**config.mk**
```make
export PLATFORM = ihp-sg13g2
export DESIGN_NAME = sample_capture
export DESIGN_NICKNAME = d
export VERILOG_FILES = /design/src/rtl/sample_capture_pkg.sv /design/src/rtl/sample_capture.sv
export SDC_FILE = /design/constraint.sdc
export NUM_CORES = 1
export LEC_CHECK = 0
export BUFFER_PORTS_ARGS = -buffer_cell sg13g2_buf_1
export CAP_MARGIN = 20
export CORE_AREA = 35 35 182 156
export DETAILED_ROUTE_END_ITERATION = 10
export DIE_AREA = 0 0 217 191
export GPL_TIMING_DRIVEN = 0
export PLACE_DENSITY = 0.67
export SYNTH_ARGS = -nofsm -noshare
export SYNTH_HDL_FRONTEND = slang
export SYNTH_SLANG_ARGS = --single-unit
export TNS_END_PERCENT = 10
```
**constraint.sdc**
```tcl
create_clock -name Clk -period 1.5 [get_ports Clk]
set_input_delay 0.075 -clock Clk [delete_from_list [all_inputs] [get_ports Clk]]
set_output_delay 0.075 -clock Clk [all_outputs]
set_load 0.1 [all_outputs]
```
**src/rtl/sample_capture_pkg.sv**
```systemverilog
// Shared spectrum-analyzer constants: frame geometry, RAM word width and the
// capture FSM encoding used by sample_capture, bitRevOrder and the FFT stages.
package sample_capture_pkg;

    localparam int N_POINTS = 1024;
    localparam int ADDR_W   = 10;
    localparam int DATA_W   = 18;

    typedef enum logic [1:0] {
        IDLE = 2'd0,
        FILL = 2'd1,
        DONE = 2'd2
    } captureState_t;

endpackage

```
**src/rtl/sample_capture.sv**
```systemverilog
// Captures one frame of ADC samples into a dual-port RAM, writing samples in
// even/odd pairs so each RAM cycle stores two natural-order points at once.
module sample_capture #(
    parameter int N_POINTS = sample_capture_pkg::N_POINTS,
    parameter int ADDR_W   = sample_capture_pkg::ADDR_W,
    parameter int IN_W     = 12,
    parameter int DATA_W   = sample_capture_pkg::DATA_W,
    parameter int DECIM    = 1
) (
    input  logic              Clk,
    input  logic              reset_n,
    input  logic              start,
    input  logic              sample_valid,
    input  logic [IN_W-1:0]   sample_in,
    output logic              write_enableA,
    output logic              write_enableB,
    output logic [ADDR_W-1:0] addrA,
    output logic [ADDR_W-1:0] addrB,
    output logic [DATA_W-1:0] DoutA,
    output logic [DATA_W-1:0] DoutB,
    output logic              busy,
    output logic              tc
);
    import sample_capture_pkg::*;

    localparam logic [7:0]        DECIM_LAST = 8'(DECIM - 1);
    localparam logic [ADDR_W-1:0] LAST_IDX   = ADDR_W'(N_POINTS - 1);

    captureState_t       stateReg, stateNext;
    logic [7:0]          decimCntReg;
    logic [ADDR_W-1:0]   sampleIdxReg;
    logic [DATA_W-1:0]   holdReg;
    logic                lastPendingReg;

    logic                writeEnReg;
    logic [ADDR_W-1:0]   addrAReg, addrBReg;
    logic [DATA_W-1:0]   doutAReg, doutBReg;
    logic                busyReg, tcReg;

    logic [DATA_W-1:0]   sampleExt;
    logic                accept;
    logic                pairWrite;

    assign sampleExt = {{(DATA_W - IN_W){sample_in[IN_W-1]}}, sample_in};

    // Once the final pair has been accepted, further samples are ignored until the frame closes.
    assign accept    = (stateReg == FILL) && sample_valid &&
                       (decimCntReg == 8'd0) && !lastPendingReg;
    assign pairWrite = accept && sampleIdxReg[0];

    always_comb begin
        stateNext = stateReg;
        case (stateReg)
            IDLE:    if (start) stateNext = FILL;
            FILL:    if (lastPendingReg) stateNext = DONE;
            DONE:    stateNext = IDLE;
            default: stateNext = IDLE;
        endcase
    end

    always_ff @(posedge Clk) begin
        if (!reset_n) begin
            stateReg       <= IDLE;
            decimCntReg    <= 8'd0;
            sampleIdxReg   <= '0;
            holdReg        <= '0;
            lastPendingReg <= 1'b0;
        end else begin
            stateReg       <= stateNext;
            lastPendingReg <= pairWrite && (sampleIdxReg == LAST_IDX);
            if (stateReg == IDLE && start) begin
                decimCntReg  <= 8'd0;
                sampleIdxReg <= '0;
            end else if (stateReg == FILL && sample_valid) begin
                decimCntReg <= (decimCntReg == DECIM_LAST) ? 8'd0 : decimCntReg + 8'd1;
                if (accept) begin
                    sampleIdxReg <= sampleIdxReg + 1'b1;
                    if (!sampleIdxReg[0]) holdReg <= sampleExt;
                end
            end
        end
    end

    // Address/data registers only move on a pair write, so they hold between pulses.
    always_ff @(posedge Clk) begin
        if (!reset_n) begin
            writeEnReg <= 1'b0;
            addrAReg   <= '0;
            addrBReg   <= '0;
            doutAReg   <= '0;
            doutBReg   <= '0;
            busyReg    <= 1'b0;
            tcReg      <= 1'b0;
        end else begin
            writeEnReg <= pairWrite;
            if (pairWrite) begin
                addrAReg <= {sampleIdxReg[ADDR_W-1:1], 1'b0};
                addrBReg <= sampleIdxReg;
                doutAReg <= holdReg;
                doutBReg <= sampleExt;
            end
            busyReg <= (stateNext != IDLE);
            tcReg   <= (stateNext == DONE);
        end
    end

    assign write_enableA = writeEnReg;
    assign write_enableB = writeEnReg;
    assign addrA         = addrAReg;
    assign addrB         = addrBReg;
    assign DoutA         = doutAReg;
    assign DoutB         = doutBReg;
    assign busy          = busyReg;
    assign tc            = tcReg;

endmodule

```
## After elaboration in Yosys (flattened, before gate mapping)

Cells that the tools add are included.

- Bits in registers: 79
- Input port bits: 16
- Output and inout port bits: 60
- Logic and storage cells: 37

- $add $sub $neg: 2
- Eq/ne operators: 3
- Mux-type cells: 4
- Bitwise gates (word level): 3
- Reduce and logical (&&, ||, !) cells: 13

Operators with widths:

| operator | count |
|---|---|
| $add A10 B1 Y10 const B | 1 |
| $eq A10 B10 Y1 const B | 1 |
| $add A8 B1 Y8 const B | 1 |
| $logic_not A8 Y1 | 1 |
| $mux W8 | 1 |
| $logic_and A1 B1 Y1 | 6 |
| $mux W2 | 2 |
| $pmux W2 S2 | 1 |
| $reduce_and A4 Y1 | 1 |
| $not A1 Y1 | 3 |
| $eq A2 B1 Y1 const B | 1 |
| $eq A2 B2 Y1 const B | 1 |
| $logic_not A2 Y1 | 1 |
| $reduce_and A2 Y1 | 1 |
| $reduce_bool A2 Y1 | 1 |
| $reduce_or A2 Y1 | 1 |
| $logic_not A1 Y1 | 1 |

## Depth between registers and ports, before layout

Gate-level depths: netlist of the first run.

- Word-level depth: 6
- Gate-level depth with buffers: 7
- Mapped depth without buffers: 4

## Worst setup path after synthesis of the first run

OpenSTA, ideal clock, no wires.

- Path type: reg-to-reg
- From: register stateReg[1]
- To: register sampleIdxReg[2]
- Setup time: 0.126 ns
- Arrival: 1.332 ns
- Data required time: 1.374 ns
- Slack: 0.042 ns
- Cell stages (with the launch flop): 6
- Path buffers: 1
- Period minus slack after synthesis: 1.458 ns
- Cells stage by stage: dfrbpq_1 > nand3b_1 > buf_1 > nor4_1 > nand4_1 > a21oi_1

- Word-level cells in the longest chain between the ends: 5
- Elaborated cells between the ends (all ways): 8
- Those cells by class: 1 x eq/ne; 7 x reduce/logical

RTL lines:

| item | RTL line | RTL |
|---|---|---|
| start, declared | sample_capture.sv:29 | `captureState_t stateReg, stateNext;` |
| start signal, assigned | sample_capture.sv:69 | `stateReg <= stateNext;` |
| $eq A2 B1 Y1 | sample_capture.sv:47, sample_capture.sv:74 |  |
| $logic_and A1 B1 Y1 | sample_capture.sv:47, sample_capture.sv:74 |  |
| $logic_and A1 B1 Y1 | sample_capture.sv:47 | `assign accept = (stateReg == FILL) && sample_valid &&` |
| $logic_and A1 B1 Y1 | sample_capture.sv:48 | `(decimCntReg == 8'd0) && !lastPendingReg;` |
| $reduce_and A2 Y1 (no source line) | -- |  |
| end signal, assigned | sample_capture.sv:77 | `sampleIdxReg <= sampleIdxReg + 1'b1;` |
| end, declared | sample_capture.sv:31 | `logic [ADDR_W-1:0] sampleIdxReg;` |

Several ways; a longest one is shown, not always the timed one.
A chain may end at the register's enable or synchronous reset.

## Final worst setup path of the first run

- From: register decimCntReg[2]
- To: register lastPendingReg

- Word-level cells in the longest chain between the ends: 5

RTL lines:

| item | RTL line | RTL |
|---|---|---|
| start, declared | sample_capture.sv:30 | `logic [7:0] decimCntReg;` |
| start signal, assigned | sample_capture.sv:75 | `decimCntReg <= (decimCntReg == DECIM_LAST) ? 8'd0 : decimCntReg + 8'd1;` |
| $logic_not A8 Y1 | sample_capture.sv:48 |  |
| $logic_and A1 B1 Y1 | sample_capture.sv:47 |  |
| $logic_and A1 B1 Y1 | sample_capture.sv:48 |  |
| $logic_and A1 B1 Y1 | sample_capture.sv:49 | `assign pairWrite = accept && sampleIdxReg[0];` |
| $logic_and A1 B1 Y1 | sample_capture.sv:70 | `lastPendingReg <= pairWrite && (sampleIdxReg == LAST_IDX);` |
| end signal, assigned | sample_capture.sv:70 |  |
| end, declared | sample_capture.sv:33 | `logic lastPendingReg;` |

Every way passes these cells.

==> results.md, run 1 <==
- Area delta synth->final: 38.9%
- Peak VDD IR: around 0.0067 V
- Metal4 routed WL: 441 µm
- RD Place Congestion: 0.563
- Cell with the most instances after synthesis: dfrbpq_1
- Crit path capture type: flip-flop
- LEAKAGE: 609 nW
- Vias in the first global route: 3007
- HP Class: input pin to flip-flop
- Simple-gate share of the synthesized area: 23.0%
- Detailed Routing Iterations Pass 1: 4
- Crit path launch type: flip-flop
- DR WL/cell: 25.0 µm
- CTS tree: built
- CP top delay family: simple AND/OR/NAND/NOR gates
- Gr ovfl total: 0
- Yosys cell types: 27
- Clk slew on worst S/H paths: 30 ps
- Setup Slack @ Placement: -246 ps
- Total track usage: 4.51%
- Routed vias: 2831
- Mux cell area share after synthesis: between 4 and 5%
- Placed cells: 506
- Metal2 Use GR: 10.4%
- Final setup violation count: 0
- Worst skew pair latency: 290 ps
- Max-cap violation count: 0
- Post-DRT Antenna Nets: 0
- Yosys warnings: 1
- First-iteration detailed-routing DRC count: 93
- Max-fanout violation count: 1
- Largest cells by area after synthesis: dfrbpq_1 57%, a21oi_1 5.9%, nand2b_1 5.3%
- Outcome: finished, violations left
- Port Buffers: 74
- Die Height: 191 µm
- Share of layout cells above drive strength 1: ~6.5%
- CP max stage delay: 420 ps
- Area after DPL: 0.00711 mm²
- Buffers and inverters on the worst path: 1
- Crit path kind: flip-flop to flip-flop
- # IOs: 76
- Syn avg cell area: 17.2 µm²
- Area taken by multi-input logic gates: between 0.002 and 0.0025 mm²
- Buffer depth of the longest clock path: 2
- Seq/Total Area, Yosys: 56.7%
- PwrDens: about 600 mW/mm²
- Final Hold Fails: 0
- Worst setup margin: 71.4 ps
- Largest net degree at the start of global routing: 17
- Dpl hpwl: between 10 and 15 mm
- Synthesized flop and latch total: 69
- Synth top cells by count: 69 x dfrbpq_1, 40 x buf_1, 39 x a21oi_1
- Core ar.: 0.0172 mm²
- Starting Density: 34.6%
- Syn Inst Count: 347
- Post-route cell area: slightly above 0.008 mm²
- Pwr Total: 4.99 mW
- Non-Filler Instances: between 500 and 600
- DRC Markers: 0
- Primary FF master, synth: dfrbpq_1
- Slew margin rel.: 81.0%
- Final-report max-slew violation count: 0
- Wire length on Metal2: 6.81 mm
- Slowest stage cell, crit path: nor4_1
- H-tree Lvls: 4
- Filler cell count: 988
- Worst Max-Slew Pin Slew: 477 ps
- GR peak layer: Metal2
- Initial antenna violation count: 0
- Synthesized cell area: just under 0.006 mm²
- Failing checks: fanout limit
- Metal3 usage: approximately 7.8%
- Clock root buffer: buf_8
- Top-area cell type share of the netlist area: between 50% and 60%
- WL final: 13.8 mm
- Die width: around 220 µm
- Area share of xor/xnor cells in the synthesized design: 2.19%
- Metal3 wire length: 6.55 mm
- Storage element area: 0.00338 mm²
- Largest family of logic cells by synthesized area: simple AND/OR/NAND/NOR gates
- Row Count: 31
- Die area: about 0.041 mm²
- Min Tclk post-route: ~1400 ps
- Yosys top cell by area: dfrbpq_1
- Compound-Gate Fraction of Synth Area: 7.22%
- First-pass GRT wire length: 21.0 mm
- Clock sink count: 69
- CP max FO: 7
- Clock Skews: around 4.4 ps
- Worst EP arrival: 1560 ps
- Nets: approximately 560
- Diode count: 0
- TAP cells: 0
- Critical-path cell list: or4_1 > buf_4 > nor4_1 > nand3_1 > nor3_1
- Post-DR vias/cell: 5.13
- Fin crit share: roughly 95%
- Metal4 Use GR: 0.136%
- Fmax: 0.700 GHz
- Worst Path Required: roughly 1600 ps
- Fin Setup TNS: 0 ps
- Total CTS buffers: 17
==> kinds of logic (layout without fill, tap and decap cells) <==
logic type / count (synthesis) / count (layout)
mux: 14 / 14
xor+xnor: 9 / 9
simple gates: 152 / 152
other cells: 2 / 70
compound gates: 47 / 47
buf+inv: 54 / 191
flops: 69 / 69
==> through the flow <==
stage / utilization [%] / hold WS [ps]
2_1_floorplan: - / 185
3_3_place_gp: 40.6 / 266
3_5_place_dp: 41.3 / 274
4_1_cts: 47.4 / 2.08
5_1_grt: 48.1 / 108
6_report: 48.1 / 100
==> worst reg2reg max path, stage by stage (launching register included) <==
cell and delay [ps]:
dfrbpq_2 200, or4_1 230, buf_4 100, nor4_1 420, nand3_1 170, nor3_1 150
==> sequential cells by signal (all words and copies together) (netlist names) <==
| register | cells |
|---|---|
| lastPendingReg | 1 |
| addrB | 10 |
| DoutA | 12 |
| busy | 1 |
| holdReg | 12 |
| stateReg | 2 |
| sampleIdxReg | 10 |
| DoutB | 12 |
| decimCntReg | 8 |
| write_enableA | 1 |
==> report_power, final <==
group / total [mW] / internal [mW] / switching [mW]
Clock: 2.27 / 1.61 / 0.654
Combinational: 0.187 / 0.0716 / 0.115
Sequential: 2.53 / 2.52 / 0.00928
Total: 4.99 / 4.21 / 0.779
==> cells in the final DEF (no fill, tap or decap), types with 2 or more instances in the layout <==
master         netlist  routed
and3_1               2       2
o21ai_1              7       7
xnor2_1              8       8
buf_16               0      16
dlygate4sd3_1        0      13
nand2b_1            35      35
nor2_1              18      17
buf_1               40     127
dfrbpq_1            69      67
nand2_1             38      37
buf_8                0       4
buf_2                4       5
nor4_1               6       6
nand4_1              5       5
and2_1              27      27
dfrbpq_2             0       2
nor3_1               4       4
mux2_1              14      14
nand3_1              4       4
tiehi                1      69
inv_1               10      21
or4_1                5       5
buf_4                0       5
a21oi_1             39      38
or3_1                4       4
==> final timing paths <==
check / startpoint / endpoint / slack, ps / cells past startpoint
worst max register to register: decimCntReg[2]$_SDFFE_PP0P_ / lastPendingReg$_SDFF_PN0_ / 70 / 5
worst min register to register: DoutA[6]$_SDFFE_PN0P_ / DoutA[6]$_SDFFE_PN0P_ / 300 / 2
worst max-delay path: decimCntReg[2]$_SDFFE_PP0P_ / lastPendingReg$_SDFF_PN0_ / 70 / 5
worst min-delay path: sample_valid / decimCntReg[2]$_SDFFE_PP0P_ / 100 / 4
==> repair_timing <==
| action | 4_1_cts | 5_1_grt |
|---|---|---|
| setup buffers | 2 | 4 |
| pin swaps | 1 | 3 |
| hold buffers | 12 | 1 |
| endpoints found under the hold margin | 12 | 1 |
| endpoints found under the setup margin | 28 | 42 |
| gates resized for setup | 10 | 14 |
==> layer usage <==
layer   vias to the layer above  share of wire [%]
Metal1                     1515                  -
Metal2                     1254                 49
Metal5                        -              0.029
Metal4                        4                3.2
Metal3                       58                 47
==> cell type report <==
type                       instances  area share (%)
multi-input combinational        222            26.5
tie                               70            6.14
timing repair buffer             110            11.9
buffer                            43            4.10
clock inverter                    11           0.724
sequential                        69            40.9
clock buffer                      17            9.06
inverter                          10           0.658
(Power assumes the default switching activity.)
==> inputs of run 2 (changes only) <==
--- a/config.mk
+++ b/config.mk
@@ -5,13 +5,13 @@
 export SDC_FILE = /design/constraint.sdc
 export NUM_CORES = 1
 export LEC_CHECK = 0
-export BUFFER_PORTS_ARGS = -buffer_cell sg13g2_buf_1
 export CAP_MARGIN = 20
 export CORE_AREA = 35 35 182 156
 export DETAILED_ROUTE_END_ITERATION = 10
 export DIE_AREA = 0 0 217 191
+export DONT_BUFFER_PORTS = 1
 export GPL_TIMING_DRIVEN = 0
-export PLACE_DENSITY = 0.67
+export PLACE_DENSITY = 0.62
 export SYNTH_ARGS = -nofsm -noshare
 export SYNTH_HDL_FRONTEND = slang
 export SYNTH_SLANG_ARGS = --single-unit
==> results.md, run 2 (same netlist as run 1, synthesis figures left out) <==
- Total track usage: 4.15% (was 4.51%)
- Outcome: finished, violations left (unchanged)
- Buffer depth of the longest clock path: 2 (unchanged)
- Die Height: 191 µm (unchanged)
- Vias in the first global route: 2657 (was 3007)
- Clk slew on worst S/H paths: 30 ps (about the same)
- Reg2Reg Setup Slack: 80 ps (was 70 ps)
- H-tree Lvls: 4 (unchanged)
- DR WL/cell: 27.1 µm (was 25.0 µm)
- Worst EP arrival: 1560 ps (about the same)
- Total CTS buffers: 17 (unchanged)
- Worst Path Required: 1640 ps (was 1630 ps)
- R2R cell count: 7 (was 5)
- Final Hold Fails: 0 (unchanged)
- PwrDens: 638 mW/mm² (was 603 mW/mm²)
- Crit path to: lastPendingReg$_SDFF_PN0_ (unchanged)
- Clock Skews: 4.93 ps (was 4.37 ps)
- Metal3 wire length: 6.25 mm (was 6.55 mm)
- Storage element area: 0.00338 mm² (about the same)
- Routed vias: 2557 (was 2831)
- Area taken by multi-input logic gates: 0.00222 mm² (was 0.00220 mm²)
- Clock sink count: 69 (unchanged)
- DRC Markers: 0 (unchanged)
- Final setup violation count: 0 (unchanged)
- RD Place Congestion: 0.550 (was 0.563)
- Peak VDD IR: 0.00768 V (was 0.00666 V)
- Metal4 routed WL: 314 µm (was 441 µm)
- Wire length on Metal2: 6.43 mm (was 6.81 mm)
- Row Count: 31 (unchanged)
- Post-DR vias/cell: 5.34 (was 5.13)
- Gr ovfl total: 0 (unchanged)
- Fin crit share: 94.8% (was 95.2%)
- Worst Max-Slew Pin Slew: 524 ps (was 477 ps)
- # IOs: 76 (unchanged)
- Crit path kind: flip-flop to flip-flop (unchanged)
- Dpl hpwl: 10.4 mm (was 10.8 mm)
- Die area: 0.0414 mm² (unchanged)
- Share of layout cells above drive strength 1: 8.35% (was 6.52%)
- Failing checks: fanout limit (unchanged)
- Core ar.: 0.0172 mm² (unchanged)
- Die width: 217 µm (unchanged)
- Final-report max-slew violation count: 0 (unchanged)
- First-iteration detailed-routing DRC count: 49 (was 93)
- TAP cells: 0 (unchanged)
- Non-Filler Instances: 479 (was 552)
- Port Buffers: 0 (was 74)
- WL final: 13.0 mm (was 13.8 mm)
- RSZ-0062 raised after global routing: true
- FF-to-FF End: lastPendingReg$_SDFF_PN0_ (unchanged)
- Worst r2r src: stateReg[1]$_SDFF_PN0_ (was decimCntReg[2]$_SDFFE_PP0P_)
- Hold WS: 24.8 ps (was 100 ps)
- CTS tree: built (unchanged)
- LEAKAGE: 636 nW (was 609 nW)
- Post-DRT Antenna Nets: 0 (unchanged)
- Max-fanout violation count: 1 (unchanged)
- Worst setup startpoint: stateReg[1]$_SDFF_PN0_ (was decimCntReg[2]$_SDFFE_PP0P_)
- Fmax: 0.703 GHz (was 0.700 GHz)
- CP max FO: 5 (was 7)
- HP Class: input pin to flip-flop (unchanged)
- Slew margin rel.: 79.1% (was 81.0%)
- First-pass GRT wire length: 18.9 mm (was 21.0 mm)
- Max-cap violation count: 0 (unchanged)
- Area delta synth->final: 30.8% (was 38.9%)
- Detailed Routing Iterations Pass 1: 4 (unchanged)
- Nets: 486 (was 559)
- Initial antenna violation count: 0 (unchanged)
- Starting Density: 34.6% (unchanged)
- Clock root buffer: buf_8 (unchanged)
- Hold-critical path depth: 3 (was 4)
- Diode count: 0 (unchanged)
- Largest net degree at the start of global routing: 17 (unchanged)
- Crit path capture type: flip-flop (unchanged)
- Placed cells: 432 (was 506)
- Most frequent cells in the layout: 69 x tiehi, 68 x dfrbpq_1, 49 x buf_1 (was 127 x buf_1, 69 x tiehi, 67 x dfrbpq_1)
- Crit path launch type: flip-flop (unchanged)
- Fin Setup TNS: 0 ps (unchanged)
- Filler cell count: 1008 (was 988)
- Min Tclk post-route: 1420 ps (was 1430 ps)
- Worst skew pair latency: 290 ps (about the same)
- Most common cell after layout, fill and taps aside: tiehi (was buf_1)
## run 2: through the flow
stage	power, mW	utilization (%)	setup slack (ps)	instance area (µm²)
global route	5.11	45.3	-33.7	7790
floorplan	2.66	-	42.3	6450
CTS	5.01	44.5	-7.67	7660
global placement	2.68	37.5	-220	6450
detailed placement	2.69	38.2	-444	6580
finish	4.97	45.3	78.3	7790
## run 2: worst max-delay path: stages, from the launching register on
cell	delay, ps
dfrbpq_2	320
nand3b_1	220
buf_1	100
buf_1	70
buf_1	90
nor4_2	220
nand3_1	130
nor3_1	120
## run 2: report_power, final
group | switching [mW] | internal (mW)
clock network | 0.649 | 1.61
logic | 0.0919 | 0.0690
registers | 0.0272 | 2.52
total | 0.768 | 4.20
## run 2: layer usage
| metal | up-vias | share of wire (%) | global-route usage, % |
|---|---|---|---|
| Metal4 | 0 | 2.4 | 0.0627 |
| Metal1 | 1367 | - | - |
| Metal2 | 1147 | 49 | 9.50 |
| Metal5 | - | 0 | 0 |
| Metal3 | 43 | 48 | 7.27 |
## run 2: how the worst min path moves through the flow
stage	slack (ps)	from	end
after floorplan	190	sample_in[0]	DoutB[0]$_SDFFE_PN0P_
after global placement	190	sample_in[10]	DoutB[10]$_SDFFE_PN0P_
after detailed placement	190	sample_in[10]	DoutB[10]$_SDFFE_PN0P_
after CTS	30	reset_n	sampleIdxReg[9]$_SDFFE_PP0P_
after global routing	40	reset_n	sampleIdxReg[4]$_SDFFE_PP0P_
final	20	reset_n	sampleIdxReg[9]$_SDFFE_PP0P_
## run 2: area by class of cell
type                    count  share of cell area [%]
plain buffers              44                    4.66
clock buffers              17                    9.62
clock inverters            11                   0.769
inverters                  10                   0.699
multi-input cells         222                    28.5
flip-flops and latches     69                    43.4
tie cells                  70                    6.52
repair buffers             36                    5.85
## run 2: repair_timing
item,in CTS,in global routing
setup buffers,3,2
hold endpoints to repair,27,0
endpoints found under the setup margin,57,52
resized for setup,11,16
hold buffers,14,0
pin swaps,1,2
==> inputs of run 3 (changes only) <==
--- a/config.mk
+++ b/config.mk
@@ -11,7 +11,7 @@
 export DIE_AREA = 0 0 217 191
 export DONT_BUFFER_PORTS = 1
 export GPL_TIMING_DRIVEN = 0
-export PLACE_DENSITY = 0.62
+export PLACE_DENSITY = 0.56
 export SYNTH_ARGS = -nofsm -noshare
 export SYNTH_HDL_FRONTEND = slang
 export SYNTH_SLANG_ARGS = --single-unit
==> results.md, run 3 (same netlist as run 1, synthesis figures left out) <==
- Clock sink count: 69 (unchanged)
- Clock Skews: 13.7 ps (was 4.93 ps)
- Wire length on Metal2: 6.61 mm (was 6.43 mm)
- CP max stage delay: 390 ps (was 320 ps)
- Routed vias: 2527 (was 2557)
- H-tree Lvls: 4 (unchanged)
- Diode count: 0 (unchanged)
- Final-report max-slew violation count: 0 (unchanged)
- Share of layout cells above drive strength 1: 8.28% (was 8.35%)
- HP Class: input pin to flip-flop (unchanged)
- Die width: 217 µm (unchanged)
- Critical-path cell list: nand3b_1 > buf_4 > buf_1 > nor4_1 > nand3_1 > nor3_1 (was nand3b_1 > buf_1 > buf_1 > buf_1 > nor4_2 > nand3_1 > nor3_1)
- Setup Slack @ Placement: -451 ps (was -444 ps)
- Largest net degree at the start of global routing: 17 (unchanged)
- Final setup violation count: 0 (unchanged)
- Core ar.: 0.0172 mm² (unchanged)
- First-iteration detailed-routing DRC count: 55 (was 49)
- Slew margin rel.: 79.4% (was 79.1%)
- Most frequent cells in the layout: 69 x tiehi, 68 x dfrbpq_1, 50 x buf_1 (was 69 x tiehi, 68 x dfrbpq_1, 49 x buf_1)
- Fin Setup TNS: 0 ps (unchanged)
- RSZ-0062 raised after global routing: true (unchanged)
- Starting Density: 34.6% (unchanged)
- Fin crit share: 99.6% (was 94.8%)
- CP max FO: 5 (unchanged)
- Final Hold Fails: 0 (unchanged)
- Initial antenna violation count: 0 (unchanged)
- Worst skew pair latency: 300 ps (was 290 ps)
- Crit path launch type: flip-flop (unchanged)
- DR WL/cell: 27.8 µm (was 27.1 µm)
- TAP cells: 0 (unchanged)
- Dpl hpwl: 10.6 mm (was 10.4 mm)
- Die area: 0.0414 mm² (unchanged)
- Metal4 routed WL: 90 µm (was 314 µm)
- PwrDens: 637 mW/mm² (was 638 mW/mm²)
- Post-DR vias/cell: 5.23 (was 5.34)
- Worst EP arrival: 1630 ps (was 1560 ps)
- Worst setup margin: 5.28 ps (was 78.3 ps)
- # IOs: 76 (unchanged)
- Vias in the first global route: 2725 (was 2657)
- Nets: 490 (was 486)
- Max-cap violation count: 0 (unchanged)
- Metal3 wire length: 6.71 mm (was 6.25 mm)
- WL final: 13.4 mm (was 13.0 mm)
- Detailed Routing Iterations Pass 1: 4 (unchanged)
- Failing checks: fanout limit (unchanged)
- LEAKAGE: 632 nW (was 636 nW)
- Most common cell after layout, fill and taps aside: tiehi (unchanged)
- Fmax: 0.669 GHz (was 0.703 GHz)
- Die Height: 191 µm (unchanged)
- CTS tree: built (unchanged)
- Row Count: 31 (unchanged)
- Buffer depth of the longest clock path: 2 (unchanged)
- First-pass GRT wire length: 19.8 mm (was 18.9 mm)
- Area delta synth->final: 31.9% (was 30.8%)
- Crit path kind: flip-flop to flip-flop (unchanged)
- DRC Markers: 0 (unchanged)
- RD Place Congestion: 0.545 (was 0.550)
- Clk slew on worst S/H paths: 30 ps (about the same)
- Post-DRT Antenna Nets: 0 (unchanged)
- Worst Path Required: 1630 ps (was 1640 ps)
- Min Tclk post-route: 1490 ps (was 1420 ps)
- Total CTS buffers: 17 (unchanged)
- Crit path capture type: flip-flop (unchanged)
- Buffers and inverters on the worst path: 2 (was 3)
- Peak VDD IR: 0.00901 V (was 0.00768 V)
- Outcome: finished, violations left (unchanged)
- Gr ovfl total: 0 (unchanged)
- Total track usage: 4.33% (was 4.15%)
- Slowest stage cell, crit path: nor4_1 (was dfrbpq_2)
- Worst Max-Slew Pin Slew: 517 ps (was 524 ps)
- Port Buffers: 0 (unchanged)
- Clock root buffer: buf_8 (unchanged)
- Filler cell count: 1020 (was 1008)
- CP top delay family: simple AND/OR/NAND/NOR gates (unchanged)
- Max-fanout violation count: 1 (unchanged)
==> run 3: cell types whose count changed in the layout (fill, tap and decap cells not counted), sizes merged <==
| cell | before | now |
|---|---|---|
| buf | 83 | 86 |
| dlygate4sd3 | 14 | 15 |
==> run 3: metal layers <==
metal	GRT usage (%)	share of wire (%)	vias up
Metal3	7.94	50	10
Metal1	-	-	1383
Metal4	0.0836	0.67	0
Metal2	9.45	49	1134
Metal5	0	0	-
==> run 3: cell type report <==
class                           count  area [µm²]  share of cell area [%]
Buffer                             44         361                    4.59
Timing Repair Buffer               40         553                    7.04
Multi-Input combinational cell    222        2190                    27.9
Clock buffer                       17         749                    9.54
Sequential cell                    69        3380                    43.0
Inverter                           10        54.4                   0.693
Tie cell                           70         508                    6.47
Clock inverter                     11        59.9                   0.762
==> run 3: tightest hold or removal path, cell delays in order <==
cell and delay, ps:
buf_1 80, and2_1 90, mux2_1 100
==> run 3: where the power goes <==
part	switching [mW]	internal, mW
logic	0.0951	0.0743
clock network	0.676	1.62
registers	0.0270	2.52
==> run 3: worst paths after layout <==
path	cells past startpoint	start	slack, ps	to
max	6	stateReg[1]$_SDFF_PN0_	5	lastPendingReg$_SDFF_PN0_
min	3	reset_n	80	holdReg[7]$_SDFFE_PN0P_
max reg2reg	6	stateReg[1]$_SDFF_PN0_	5	lastPendingReg$_SDFF_PN0_
min reg2reg	2	holdReg[2]$_SDFFE_PN0P_	300	DoutA[2]$_SDFFE_PN0P_
==> run 3: timing repair <==
action / in CTS / in global routing
gates resized for setup: 12 / 19
endpoints found under the hold margin: 27 / 2
hold buffers: 14 / 1
setup buffers: 3 / 5
setup endpoints to repair: 56 / 46
pin swaps: 2 / 4
==> run 3: per-stage QoR <==
stage	hold WS [ps]	power [mW]	area (µm²)	std cells	utilization, %
floorplan	185	2.66	6450	415	-
global placement	190	2.68	6450	415	37.5
detailed placement	192	2.69	6580	432	38.2
CTS	3.20	5.02	7680	477	44.6
global route	73.1	5.14	7860	483	45.7
finish	83.4	5.01	7860	483	45.7
